**src/rtl/clock_analyzer_if.sv**
```systemverilog
// Bus bundle for clock_analyzer.
//   sig_in     : asynchronous waveform under measurement (master -> slave)
//   start      : one-cycle measurement start / phase reference (master -> slave)
//   phase_cnt  : cycles from start to the first rising edge
//   high_cnt   : high cycles of the last complete period
//   low_cnt    : low cycles of the last complete period
//   period_cnt : high_cnt + low_cnt, saturated
//   duty_pct   : floor(high_cnt * 100 / period_cnt)
//   meas_valid : one-cycle pulse when the result outputs update
//   stuck_hi/stuck_lo/overrun : sticky status flags
interface clock_analyzer_if #(
  parameter int unsigned CNT_W = 16
) ();
  logic             sig_in;
  logic             start;
  logic [CNT_W-1:0] phase_cnt;
  logic [CNT_W-1:0] high_cnt;
  logic [CNT_W-1:0] low_cnt;
  logic [CNT_W-1:0] period_cnt;
  logic [6:0]       duty_pct;
  logic             meas_valid;
  logic             stuck_hi;
  logic             stuck_lo;
  logic             overrun;

  modport master (
    output sig_in, start,
    input  phase_cnt, high_cnt, low_cnt, period_cnt, duty_pct,
    input  meas_valid, stuck_hi, stuck_lo, overrun
  );

  modport slave (
    input  sig_in, start,
    output phase_cnt, high_cnt, low_cnt, period_cnt, duty_pct,
    output meas_valid, stuck_hi, stuck_lo, overrun
  );
endinterface

```
**src/rtl/clock_analyzer.sv**
```systemverilog
// Measures phase (start to first rising edge), high/low time, period and duty cycle of an
// asynchronous waveform, in reference-clock cycles.
//   clk : reference clock, rising edge
//   rst : synchronous active-high reset
//   bus : clock_analyzer_if slave (sig_in/start in, results and flags out)
module clock_analyzer #(
  parameter int unsigned CNT_W       = 16,
  parameter int unsigned SYNC_STAGES = 2,
  parameter int unsigned TIMEOUT     = 1000
) (
  input logic             clk,
  input logic             rst,
  clock_analyzer_if.slave bus
);
  localparam int unsigned DivW   = CNT_W + 7;
  localparam int unsigned DivCyc = CNT_W + 7;
  localparam int unsigned DcW    = $clog2(DivCyc + 1);
  localparam int unsigned ToW    = $clog2(TIMEOUT + 1);

  typedef enum logic [1:0] {StIdle, StWaitPhase, StMeasHigh, StMeasLow} state_e;

  function automatic logic [CNT_W-1:0] sat_inc(input logic [CNT_W-1:0] v);
    return (&v) ? v : v + 1'b1;
  endfunction

  state_e                 state_q, state_d;
  logic [SYNC_STAGES-1:0] sync_q, sync_d;
  logic                   sig_dly_q, sig_dly_d;
  logic [CNT_W-1:0]       phase_ctr_q, phase_ctr_d;
  logic [CNT_W-1:0]       run_ctr_q, run_ctr_d;
  logic [CNT_W-1:0]       high_hold_q, high_hold_d;
  logic [ToW-1:0]         idle_ctr_q, idle_ctr_d;
  logic                   div_busy_q, div_busy_d;
  logic [DcW-1:0]         div_cnt_q, div_cnt_d;
  logic [DivW-1:0]        div_num_q, div_num_d;
  logic [CNT_W:0]         div_rem_q, div_rem_d;
  logic [CNT_W:0]         div_den_q, div_den_d;
  logic [CNT_W-1:0]       div_high_q, div_high_d;
  logic [CNT_W-1:0]       div_low_q, div_low_d;
  logic [CNT_W-1:0]       phase_cnt_q, phase_cnt_d;
  logic [CNT_W-1:0]       high_cnt_q, high_cnt_d;
  logic [CNT_W-1:0]       low_cnt_q, low_cnt_d;
  logic [CNT_W-1:0]       period_cnt_q, period_cnt_d;
  logic [6:0]             duty_q, duty_d;
  logic                   meas_valid_q, meas_valid_d;
  logic                   stuck_hi_q, stuck_hi_d;
  logic                   stuck_lo_q, stuck_lo_d;
  logic                   overrun_q, overrun_d;

  logic             sig_s, rise, fall, abort;
  logic [CNT_W+1:0] rem_shift;
  logic [CNT_W:0]   rem_diff;
  logic             q_bit;
  logic [DivW-1:0]  num_next;
  logic [CNT_W-1:0] run_inc, phase_inc;
  logic [CNT_W:0]   per_sum;

  assign sig_s     = sync_q[SYNC_STAGES-1];
  assign rise      = sig_s & ~sig_dly_q;
  assign fall      = ~sig_s & sig_dly_q;
  assign abort     = bus.start && (state_q != StIdle);
  assign run_inc   = sat_inc(run_ctr_q);
  assign phase_inc = sat_inc(phase_ctr_q);
  assign per_sum   = {1'b0, high_hold_q} + {1'b0, run_inc};

  // Restoring divide step. The remainder stays below the divisor, so a set MSB after the
  // shift already guarantees a subtract and the difference fits in CNT_W+1 bits.
  assign rem_shift = {div_rem_q, div_num_q[DivW-1]};
  assign q_bit     = rem_shift[CNT_W+1] | (rem_shift[CNT_W:0] >= div_den_q);
  assign rem_diff  = rem_shift[CNT_W:0] - div_den_q;
  assign num_next  = {div_num_q[DivW-2:0], q_bit};

  always_comb begin
    state_d      = state_q;
    sync_d       = {sync_q[SYNC_STAGES-2:0], bus.sig_in};
    sig_dly_d    = sig_s;
    phase_ctr_d  = phase_ctr_q;
    run_ctr_d    = run_ctr_q;
    high_hold_d  = high_hold_q;
    idle_ctr_d   = idle_ctr_q;
    div_busy_d   = div_busy_q;
    div_cnt_d    = div_cnt_q;
    div_num_d    = div_num_q;
    div_rem_d    = div_rem_q;
    div_den_d    = div_den_q;
    div_high_d   = div_high_q;
    div_low_d    = div_low_q;
    phase_cnt_d  = phase_cnt_q;
    high_cnt_d   = high_cnt_q;
    low_cnt_d    = low_cnt_q;
    period_cnt_d = period_cnt_q;
    duty_d       = duty_q;
    meas_valid_d = 1'b0;
    stuck_hi_d   = stuck_hi_q;
    stuck_lo_d   = stuck_lo_q;
    overrun_d    = overrun_q;

    // Divider; the quotient accumulates in the low bits of div_num as the dividend shifts out.
    if (div_busy_q) begin
      div_rem_d = q_bit ? rem_diff : rem_shift[CNT_W:0];
      div_num_d = num_next;
      div_cnt_d = div_cnt_q - 1'b1;
      if (div_cnt_q == DcW'(1)) begin
        div_busy_d = 1'b0;
        if (!abort) begin
          meas_valid_d = 1'b1;
          high_cnt_d   = div_high_q;
          low_cnt_d    = div_low_q;
          period_cnt_d = div_den_q[CNT_W] ? '1 : div_den_q[CNT_W-1:0];
          duty_d       = num_next[6:0];
        end
      end
    end

    if (bus.start) begin
      // Start wins over any edge in the same cycle.
      state_d     = StWaitPhase;
      phase_ctr_d = '0;
      idle_ctr_d  = '0;
      if (abort) begin
        div_busy_d = 1'b0;
        overrun_d  = 1'b0;
        stuck_hi_d = 1'b0;
        stuck_lo_d = 1'b0;
      end
    end else if (state_q != StIdle) begin
      unique case (state_q)
        StWaitPhase: begin
          phase_ctr_d = phase_inc;
          if (rise) begin
            phase_cnt_d = phase_inc;
            run_ctr_d   = '0;
            state_d     = StMeasHigh;
          end
        end
        StMeasHigh: begin
          run_ctr_d = run_inc;
          if (fall) begin
            high_hold_d = run_inc;
            run_ctr_d   = '0;
            state_d     = StMeasLow;
          end
        end
        StMeasLow: begin
          run_ctr_d = run_inc;
          if (rise) begin
            if (div_busy_q) begin
              overrun_d = 1'b1;
            end else begin
              div_busy_d = 1'b1;
              div_cnt_d  = DcW'(DivCyc);
              div_rem_d  = '0;
              div_num_d  = DivW'(high_hold_q) * DivW'(100);
              div_den_d  = per_sum;
              div_high_d = high_hold_q;
              div_low_d  = run_inc;
            end
            run_ctr_d = '0;
            state_d   = StMeasHigh;
          end
        end
        default: ;
      endcase

      if (rise || fall) begin
        idle_ctr_d = '0;
      end else if (idle_ctr_q == ToW'(TIMEOUT - 1)) begin
        idle_ctr_d = '0;
        state_d    = StIdle;
        if (sig_s) stuck_hi_d = 1'b1;
        else       stuck_lo_d = 1'b1;
      end else begin
        idle_ctr_d = idle_ctr_q + 1'b1;
      end
    end
  end

  always_ff @(posedge clk) begin
    if (rst) begin
      state_q      <= StIdle;
      sync_q       <= '0;
      sig_dly_q    <= 1'b0;
      phase_ctr_q  <= '0;
      run_ctr_q    <= '0;
      high_hold_q  <= '0;
      idle_ctr_q   <= '0;
      div_busy_q   <= 1'b0;
      div_cnt_q    <= '0;
      div_num_q    <= '0;
      div_rem_q    <= '0;
      div_den_q    <= '0;
      div_high_q   <= '0;
      div_low_q    <= '0;
      phase_cnt_q  <= '0;
      high_cnt_q   <= '0;
      low_cnt_q    <= '0;
      period_cnt_q <= '0;
      duty_q       <= '0;
      meas_valid_q <= 1'b0;
      stuck_hi_q   <= 1'b0;
      stuck_lo_q   <= 1'b0;
      overrun_q    <= 1'b0;
    end else begin
      state_q      <= state_d;
      sync_q       <= sync_d;
      sig_dly_q    <= sig_dly_d;
      phase_ctr_q  <= phase_ctr_d;
      run_ctr_q    <= run_ctr_d;
      high_hold_q  <= high_hold_d;
      idle_ctr_q   <= idle_ctr_d;
      div_busy_q   <= div_busy_d;
      div_cnt_q    <= div_cnt_d;
      div_num_q    <= div_num_d;
      div_rem_q    <= div_rem_d;
      div_den_q    <= div_den_d;
      div_high_q   <= div_high_d;
      div_low_q    <= div_low_d;
      phase_cnt_q  <= phase_cnt_d;
      high_cnt_q   <= high_cnt_d;
      low_cnt_q    <= low_cnt_d;
      period_cnt_q <= period_cnt_d;
      duty_q       <= duty_d;
      meas_valid_q <= meas_valid_d;
      stuck_hi_q   <= stuck_hi_d;
      stuck_lo_q   <= stuck_lo_d;
      overrun_q    <= overrun_d;
    end
  end

  assign bus.phase_cnt  = phase_cnt_q;
  assign bus.high_cnt   = high_cnt_q;
  assign bus.low_cnt    = low_cnt_q;
  assign bus.period_cnt = period_cnt_q;
  assign bus.duty_pct   = duty_q;
  assign bus.meas_valid = meas_valid_q;
  assign bus.stuck_hi   = stuck_hi_q;
  assign bus.stuck_lo   = stuck_lo_q;
  assign bus.overrun    = overrun_q;
endmodule
```
**src/flat_wrapper.sv**
```systemverilog
// flat-port wrapper written by rule: the top's interface ports become plain ports
module clock_analyzer_flat 
#(
  parameter int unsigned CNT_W       = 16,
  parameter int unsigned SYNC_STAGES = 2,
  parameter int unsigned TIMEOUT     = 1000
)
  (clk, rst, bus_sig_in, bus_start, bus_phase_cnt, bus_high_cnt, bus_low_cnt, bus_period_cnt, bus_duty_pct, bus_meas_valid, bus_stuck_hi, bus_stuck_lo, bus_overrun);
  clock_analyzer_if #(.CNT_W(CNT_W)) bus_i ();
  input logic clk;
  input logic rst;
  input wire logic [$bits(bus_i.sig_in)-1:0] bus_sig_in;
  input wire logic [$bits(bus_i.start)-1:0] bus_start;
  output wire logic [$bits(bus_i.phase_cnt)-1:0] bus_phase_cnt;
  output wire logic [$bits(bus_i.high_cnt)-1:0] bus_high_cnt;
  output wire logic [$bits(bus_i.low_cnt)-1:0] bus_low_cnt;
  output wire logic [$bits(bus_i.period_cnt)-1:0] bus_period_cnt;
  output wire logic [$bits(bus_i.duty_pct)-1:0] bus_duty_pct;
  output wire logic [$bits(bus_i.meas_valid)-1:0] bus_meas_valid;
  output wire logic [$bits(bus_i.stuck_hi)-1:0] bus_stuck_hi;
  output wire logic [$bits(bus_i.stuck_lo)-1:0] bus_stuck_lo;
  output wire logic [$bits(bus_i.overrun)-1:0] bus_overrun;
  assign bus_i.sig_in = bus_sig_in;
  assign bus_i.start = bus_start;
  assign bus_phase_cnt = bus_i.phase_cnt;
  assign bus_high_cnt = bus_i.high_cnt;
  assign bus_low_cnt = bus_i.low_cnt;
  assign bus_period_cnt = bus_i.period_cnt;
  assign bus_duty_pct = bus_i.duty_pct;
  assign bus_meas_valid = bus_i.meas_valid;
  assign bus_stuck_hi = bus_i.stuck_hi;
  assign bus_stuck_lo = bus_i.stuck_lo;
  assign bus_overrun = bus_i.overrun;
  clock_analyzer #(.CNT_W(CNT_W), .SYNC_STAGES(SYNC_STAGES), .TIMEOUT(TIMEOUT)) u_core (.clk(clk), .rst(rst), .bus(bus_i));
endmodule
```
**config.mk**
```make
export PLATFORM = asap7
export DESIGN_NAME = clock_analyzer_flat
export DESIGN_NICKNAME = d
export VERILOG_FILES = /design/src/rtl/clock_analyzer_if.sv /design/src/rtl/clock_analyzer.sv /design/src/flat_wrapper.sv
export SDC_FILE = /design/constraint.sdc
export NUM_CORES = 1
export LEC_CHECK = 0
export BUFFER_PORTS_ARGS = -buffer_cell BUFx2_ASAP7_75t_R
export CAP_MARGIN = 20
export CELL_PAD_IN_SITES_DETAIL_PLACEMENT = 0
export CELL_PAD_IN_SITES_GLOBAL_PLACEMENT = 1
export CORE_UTILIZATION = 35
export CORNER = BC
export CTS_CLUSTER_SIZE = 20
export DETAILED_ROUTE_END_ITERATION = 10
export PLACE_DENSITY = 0.6
export SLEW_MARGIN = 20
export SYNTH_ARGS = -nofsm -noshare
export SYNTH_HDL_FRONTEND = slang
export SYNTH_SLANG_ARGS = --single-unit
```
**constraint.sdc**
```tcl
# times in ps, capacitances in fF
create_clock -name clk -period 880 [get_ports clk]
set_input_delay 176 -clock clk [delete_from_list [all_inputs] [get_ports clk]]
set_output_delay 176 -clock clk [all_outputs]
set_load 1 [all_outputs]
```
; Word level (Yosys, flattened, before mapping)
; Cells that the tools add are included.
; Widths: inputs -> output; s select.
[word_totals]
wordCells = 134
n_memories = 0
romBits = 0
latch_bits = 0
register_bits = 233
ramBits = 0
[classes]
muxes = 60
shift = 0
n_div = 0
n_mul = 1
add_sub_neg = 6
reduce_logical = 24
n_eq_ne = 9
n_bitwise = 9
magnitude_cmp = 1
[op_table]
columns = op, n
row1 = $mux 23, 6
row2 = $mux 17, 7
row3 = $mux 16, 6
row4 = $pmux 16 s3, 1
row5 = $add 16x1->16 const B, 2
row6 = $reduce_and 16->1, 2
row7 = $mux 5, 6
row8 = $mux 1, 27
row9 = $mul 16x5->21 const B, 1
row10 = $mux 10, 2
row11 = $reduce_and 5->1, 4
row12 = $add 16x16->17, 1
row13 = $ge 17x17->1, 1
row14 = $sub 17x17->17, 1
row15 = $reduce_bool 2->1, 7
row16 = $reduce_and 4->1, 3
row17 = $add 10x1->10 const B, 1
row18 = $eq 10x10->1 const B, 1
row19 = $mux 2, 4
row20 = $not 1->1, 6
row21 = $eq 5x1->1 const B, 1
row22 = $sub 5x1->5 const B, 1
row23 = $eq 2x2->1 const B, 2
row24 = $ne 2x1->1 const B, 2
row25 = 12 further kinds, 15

; Longest topological paths before layout
; Gate-level depths: netlist of the first run.
[depth]
depth_word = 9
ltp_mapped = 17

; Least setup slack after synthesis of the first run
; No wires, ideal clock.
[synth_timing]
kind = register to register
start = register u_core.run_ctr_q[1]
end = register u_core.div_den_q[16]
setup_slack_ps = 474.1
arrival_ps = 392.6
setup_time_ps = 13.3
period_less_slack_ps = 405.9
path_buffers = 3
path_stages_with_launch = 18
cell_sequence = DFFHQNx1 BUFx6f OR5x1 OR4x1 BUFx6f BUFx3 AND2x2 NOR2x1 FAx1 AO21x1 AO32x1 AO21x1 OA21x2 OAI22x1 AOI221x1 OA31x2 OR3x1 AOI221x1
[synth_via]
elab_chain_cells = 3
word_cells_on_any_way = 4
classes_between = add/sub (2) / mux (1) / reduce/logical (1)
[synth_lines]
columns = item, line_no
row1 = from (decl), clock_analyzer.sv:30  ; logic [CNT_W-1:0] run_ctr_q, run_ctr_d;
row2 = from (signal assigned), clock_analyzer.sv:208  ; run_ctr_q <= run_ctr_d;
row3 = $add 16x1->16 or $reduce_and 16->1 (tied branches), clock_analyzer.sv:23  ; return (&v) ? v : v + 1'b1;
row4 = $mux 16 *, clock_analyzer.sv:23
row5 = $add 16x16->17 *, clock_analyzer.sv:64  ; assign per_sum = {1'b0, high_hold_q} + {1'b0, run_inc};
row6 = to (signal assigned), clock_analyzer.sv:215  ; div_den_q <= div_den_d;
row7 = to (decl), clock_analyzer.sv:37  ; logic [CNT_W:0] div_den_q, div_den_d;
; Every way passes the cells marked *; elsewhere a longest branch is shown, timed or not.
; A chain may end at the register's enable or synchronous reset.

; Final worst setup path of the first run
[layout_timing]
start = input bus_start
end = register u_core.div_den_q[15]
[layout_via]
elab_chain_cells = 2
[layout_lines]
columns = item, line_no
row1 = from (decl), flat_wrapper.sv:13  ; input wire logic [$bits(bus_i.start)-1:0] bus_start;
row2 = $not 1->1 (no source line), --
row3 = $reduce_and 5->1 (no source line), --
; No other way between the ends.

==> results.cfg, run 1 <==
[status]
status = completed

[detailed_routing]
drc = 0
wl_per_cell_um = 2.446
postRouteAntennaNets = 0
drt_first_pass_iters = 4
vias_per_cell = 7.637
routed_wl_um = 4445
wl_m2_um = 2048
drt_iter0_drc = 326
m3_length_um = 2087
topRoutingLayerUsed = M6
wl_m4_um = 214
via_count = 13876

[timing]
finalSetupViolCount = 0
finalCritPeriodShare_pct = 54.44
max-slew-margin-rel_pct = 29.58
timing.setup.tns_ps = 0
grt_setup_unrepaired = no
fmax_mhz = 2087
whs_ps = 33.49
drv_slew = 0
finClkSkew_ps = 6.628
layout_min_cycle_time_ps = 479.1
worst_slew_pin_slew_ps = 225.3
hold_viol = 0

[logic_synthesis]
synth_nets = 1663
synthesis.yosys.warnings = 1
syn_avg_cell_area_um2 = 0.1278
synth-main-ff-cell = DFFHQNx1
synth_comb_area_leader = compound AO/OA/AOI/OAI gates
ys_seq_area_share_pct = 32.11
synth_common_cells = DFFHQNx1, NAND2x1, INVx1
synth_area_um2 = 211.6
synthArstFlopShare_pct = 0
ys_seq_elements = 233
yosysTopAreaCell = DFFHQNx1
synthDistinctLibCells = 43
synth-simple-area-share_pct = 22.32
synth_most_common_cell = DFFHQNx1
synthAdderAreaFrac_pct = 2.336
synth_top_area_share_pct = 32.11
synth_cells = 1656
synth_xor_area_share_pct = 10.31
synth_area_leaders = DFFHQNx1, XNOR2x2, NAND2x1, OA211x2, BUFx2
synth_compound_area_share_pct = 24.95

[cts]
root_buffer = BUFx8
cts_buffer_depth = 3
cts_setup_buffers = 0
cts.sinks = 233
cts_resized = 0
cts.clk_slew.worst_paths_ps = 12
clock_latency_ps = 66
hold_buffers = 0
cts_tree = done
numCtsBuffers = 16
cts_max_level = 1

[job]
cap_violations = 0

[setup_path]
critPathRequiredTime_ps = 931
worstSetupPathType = in -> reg
crit_path_end_kind = flip-flop
path_max_fanout = 52
start_kind = input port
worst-endpoint-arrival_ps = 531
r2r_setup_slack_ps = 416
timing.rr.start = u_core.run_ctr_q[9]$_SDFFE_PP0P_
r2r-end = u_core.div_den_q[16]$_SDFFE_PP0P_
ff2ff_path_depth = 14

[die]
die_area_um2 = 706.9
core-area_um2 = 595.7
start_util_pct = 35.52
die_y_um = 26.59
num_rows = 90
io_pins = 79
die_w_um = 26.59

[layout]
drive_gt1_share_pct = 36.29
syn2layout_area_growth_pct = 4.203
n_antenna_cell = 0
final_core_util_pct = 37.01
regArea_um2 = 67.94
fill_cells = 2840
postLayoutCellArea_um2 = 220.5
multi_input_area_um2 = 127.0
layout.nets = 1636

[min_path]
hp-class = reg -> reg
hold_start = u_core.sync_q[0]$_SDFF_PP0_
hold_path_end = u_core.sync_q[1]$_SDFF_PP0_
hold_depth = 1

[global_routing]
grt_pass1_vias = 12749
grt_max_degree = 69
grt_use_total_pct = 7.394
grt-ovfl-total = 0
grt_pass1_wl_um = 6833

[power]
leakagePower_nw = 154.1
powerDensity_nw_per_um2 = 3479
vdd_drop_max_v = 0.001643

[placement]
place_area_um2 = 213.4
place.gp.congestion = 0.5456
dp_hpwl_um = 3155
io_buffers = 78
## placed cells by master (no fill, tap or decap), drive strengths merged, types with 4 or more instances in the layout
master | synthesis | layout
OR4 | 15 | 15
INV | 163 | 163
AND3 | 65 | 65
XOR2 | 32 | 32
XNOR2 | 104 | 104
OR2 | 30 | 30
NOR2 | 53 | 53
OA211 | 133 | 133
OR3 | 66 | 66
MAJ | 33 | 33
AO32 | 7 | 7
AOI21 | 22 | 22
DFFHQN | 233 | 233
OA21 | 43 | 43
OR5 | 5 | 5
AO221 | 11 | 11
AND4 | 11 | 11
OAI21 | 28 | 28
AOI211 | 37 | 37
AO22 | 4 | 4
AO21 | 84 | 84
BUF | 130 | 110
OA31 | 4 | 4
OAI22 | 40 | 40
NAND3 | 5 | 5
NAND2 | 184 | 184
AND2 | 87 | 87
AOI221 | 4 | 4
## power breakdown
group          internal [mW]  switching [mW]
registers              0.402         0.00204
logic                0.00765          0.0148
clock network          0.188           0.152
total                  0.598           0.169
## cell families (layout without fill, tap and decap cells)
logic type,count (synthesis),after routing
compound gates,432,432
xor+xnor,136,136
fa+ha+maj,36,36
buf+inv,293,274
flops,233,233
simple gates,526,526
## layout make-up
type | count | area share, %
Clock inverter | 1 | 0.1851
Tap cell | 180 | 2.380
Inverter | 163 | 3.240
Clock buffer | 25 | 2.724
Multi-Input combinational cell | 1130 | 57.59
Timing Repair Buffer | 85 | 3.068
Sequential cell | 233 | 30.81
## state kept, by name (all words and copies together), names as in the netlist, 2 cells and up
name and cells:
u_core.div_cnt_q 5, u_core.sync_q 2, u_core.run_ctr_q 16, u_core.bus.phase_cnt 16
u_core.phase_ctr_q 16, u_core.bus.high_cnt 16, u_core.idle_ctr_q 10, u_core.high_hold_q 16
u_core.div_num_q 23, u_core.bus.low_cnt 16, u_core.state_q 2, u_core.div_den_q 17
u_core.div_high_q 16, u_core.div_rem_q 17, u_core.bus.duty_pct 7, u_core.div_low_q 16
u_core.bus.period_cnt 16
## per-stage QoR
step / worst slack (ps) / instances / power [mW]
after floorplan: 474.1 / 1656 / 0.4362
after global placement: 345.3 / 1789 / 0.4381
after detailed placement: 342.0 / 1789 / 0.4381
after CTS: 411.8 / 1815 / 0.7739
after global routing: 390.9 / 1817 / 0.7861
final: 400.9 / 1817 / 0.7672
## metal layers
layer | vias up | track usage [%]
M1 | 5587 | -
M2 | 7799 | 18.50
M3 | 410 | 14.63
M4 | 78 | 1.520
M5 | 2 | 1.206
M6 | 0 | 0
M7 | - | 0
## worst max-delay path by stage
stage	startpoint	depth (start not counted)	slack (ps)	end
6_report	bus_start	9	401	u_core.div_den_q[15]$_SDFFE_PP0P_
5_1_grt	bus_start	9	391	u_core.div_den_q[15]$_SDFFE_PP0P_
2_1_floorplan	u_core.run_ctr_q[1]$_SDFFE_PP0P_	17	474	u_core.div_den_q[16]$_SDFFE_PP0P_
4_1_cts	bus_start	9	412	u_core.div_den_q[15]$_SDFFE_PP0P_
3_3_place_gp	bus_start	9	345	u_core.div_den_q[15]$_SDFFE_PP0P_
3_5_place_dp	bus_start	9	342	u_core.div_den_q[15]$_SDFFE_PP0P_
## worst max-delay path, cell delays in order
cell and delay [ps]:
BUFx2 18, INVx1 16, AND3x1 33, AND3x1 64, NAND2x2 78, BUFx3 52, AND2x2 24, OR3x1 23
NAND3x1 10
Power figures use the tool's default switching activity.
==> inputs of run 2 (changes only) <==
--- a/config.mk
+++ b/config.mk
@@ -13,7 +13,7 @@
 export CORNER = BC
 export CTS_CLUSTER_SIZE = 20
 export DETAILED_ROUTE_END_ITERATION = 10
-export PLACE_DENSITY = 0.6
+export PLACE_DENSITY = 0.62
 export SLEW_MARGIN = 20
 export SYNTH_ARGS = -nofsm -noshare
 export SYNTH_HDL_FRONTEND = slang
==> constraint.sdc (replaced) <==
# times in ps, capacitances in fF
create_clock -name clk -period 420 [get_ports clk]
set_input_delay 84 -clock clk [delete_from_list [all_inputs] [get_ports clk]]
set_output_delay 84 -clock clk [all_outputs]
set_load 1 [all_outputs]
==> run 2 against run 1 <==
Routed wire length increased by 2.0%. Flip-flop and latch count stayed put. Power increased by 110%. Global-route usage up 0.090 points. Core utilization increased by 0.51 points. Largest power group unchanged.
==> results.cfg, run 2 (synthesis results as in run 1) <==
[status]
status = completed

[power]
leakagePower_nw = 159.8
clockPowerShare_pct = 43.6
switching_power_mw = 0.3521
vdd_drop_max_v = 0.003084
powerDensity_nw_per_um2 = 7072
swShare_pct = 22.27
fin_total_pwr_mw = 1.581
power_frac_comb_pct = 2.9
seqPwrFrac_pct = 53.5
p_int_mw = 1.229

[layout]
drive_gt1_share_pct = 37.92
final_common_cell = DFFHQNx1
syn2layout_area_growth_pct = 5.643
reg.largest.list = u_core.div_num_q x23, u_core.div_den_q x17, u_core.div_rem_q x17
postLayoutCellArea_um2 = 223.5
n_antenna_cell = 0
largest_reg_flops = 23
layout_common_cells = DFFHQNx1, NAND2x1, INVx1, OA211x2, XNOR2x2
largest_register = u_core.div_num_q
fill_cells = 2863
layout.nets = 1681
fin_cells = 1860

[detailed_routing]
vias_per_cell = 7.630
postRouteAntennaNets = 0
routed_wl_um = 4535
wl_per_cell_um = 2.438
drc = 0
drt_first_pass_iters = 4
drt_iter0_drc = 265
via_count = 14192
m3_length_um = 2170
topRoutingLayerUsed = M5
wl_m2_um = 2057
wl_m4_um = 214

[cts]
cts_buffer_depth = 3
cts_tree = done
cts.sinks = 233
hold_buffers = 0
cts_resized = 0
clock_latency_ps = 69
root_buffer = BUFx8
cts.clk_slew.worst_paths_ps = 13
cts_setup_buffers = 0
cts_max_level = 1
numCtsBuffers = 16

[setup_path]
critPathRequiredTime_ps = 472
crit_path_end_kind = flip-flop
path_max_fanout = 5
worstSetupPathType = reg -> reg
start_kind = flip-flop
worst-endpoint-arrival_ps = 440

[die]
die_w_um = 26.59
num_rows = 90
io_pins = 79
die_area_um2 = 706.9
start_util_pct = 35.52
die_y_um = 26.59
core-area_um2 = 595.7

[timing]
worst_slew_pin_slew_ps = 179.8
hold_viol = 0
finalCritPeriodShare_pct = 92.49
grt_setup_unrepaired = no
finClkSkew_ps = 9.322
finalSetupViolCount = 0
timing.setup.tns_ps = 0
fmax_mhz = 2574
fin_ws_ps = 31.53
drv_slew = 0
max-slew-margin-rel_pct = 43.81
layout_min_cycle_time_ps = 388.5

[min_path]
hp-class = in -> reg

[global_routing]
grt_pass1_vias = 12882
grt_use_total_pct = 7.484
grt_pass1_wl_um = 6883
grt-ovfl-total = 0
grt_max_degree = 44

[job]
cap_violations = 0

[placement]
dp_slack_ps = 36.06
place.gp.congestion = 0.5511
io_buffers = 78
dp_hpwl_um = 3348
place_area_um2 = 217.7
placed_cells = 1836
-- run 2: power by group through the flow --
stage          clock (mW)  sequential (mW)  combinational (mW)
4_1_cts             0.701            0.846              0.0468
6_report            0.689            0.845              0.0461
2_1_floorplan           0            0.872              0.0422
3_5_place_dp            0            0.873              0.0467
5_1_grt             0.726            0.844              0.0488
3_3_place_gp            0            0.873              0.0466
-- run 2: stage by stage --
stage          hold WS (ps)  util, %
2_1_floorplan         32.84        -
4_1_cts               28.17    37.52
3_5_place_dp          33.05    36.54
5_1_grt               28.12    37.52
3_3_place_gp          33.31    36.54
6_report              30.33    37.52
-- run 2: area by class of cell --
type	instances	area [um2]	area share, %
multi-input cells	1130	127.0	56.80
well taps	180	5.249	2.348
inverters	163	7.144	3.196
repair buffers	130	10.35	4.631
flip-flops and latches	233	67.94	30.39
clock inverters	3	0.3208	0.1435
clock buffers	21	5.555	2.485
-- run 2: critical path: stages (launching register included) --
cell,delay [ps]
DFFHQNx1,48
OR5x1,47
OR4x1,38
AND2x2,24
NOR2x1,12
FAx1,25
AO21x1,21
AO32x1,25
AO21x1,21
OA21x2,21
OAI22x1,14
AOI221x1,19
OA31x2,23
OR3x1,22
AOI221x1,11
-- run 2: path summary, 6_finish.rpt --
| check | startpoint | to | slack (ps) | cells past startpoint |
|---|---|---|---|---|
| hold / removal | bus_sig_in | u_core.sync_q[0]$_SDFF_PP0_ | 30 | 2 |
| hold reg to reg | u_core.sync_q[0]$_SDFF_PP0_ | u_core.sync_q[1]$_SDFF_PP0_ | 33 | 1 |
| setup reg to reg | u_core.run_ctr_q[2]$_SDFFE_PP0P_ | u_core.div_den_q[16]$_SDFFE_PP0P_ | 32 | 14 |
| setup / recovery | u_core.run_ctr_q[2]$_SDFFE_PP0P_ | u_core.div_den_q[16]$_SDFFE_PP0P_ | 32 | 14 |
-- run 2: per-layer routing --
metal | up-vias | global-route usage [%]
M7 | - | 0
M6 | 0 | 0
M5 | 0 | 1.143
M4 | 79 | 1.159
M3 | 467 | 15.04
M2 | 7972 | 18.87
M1 | 5674 | -
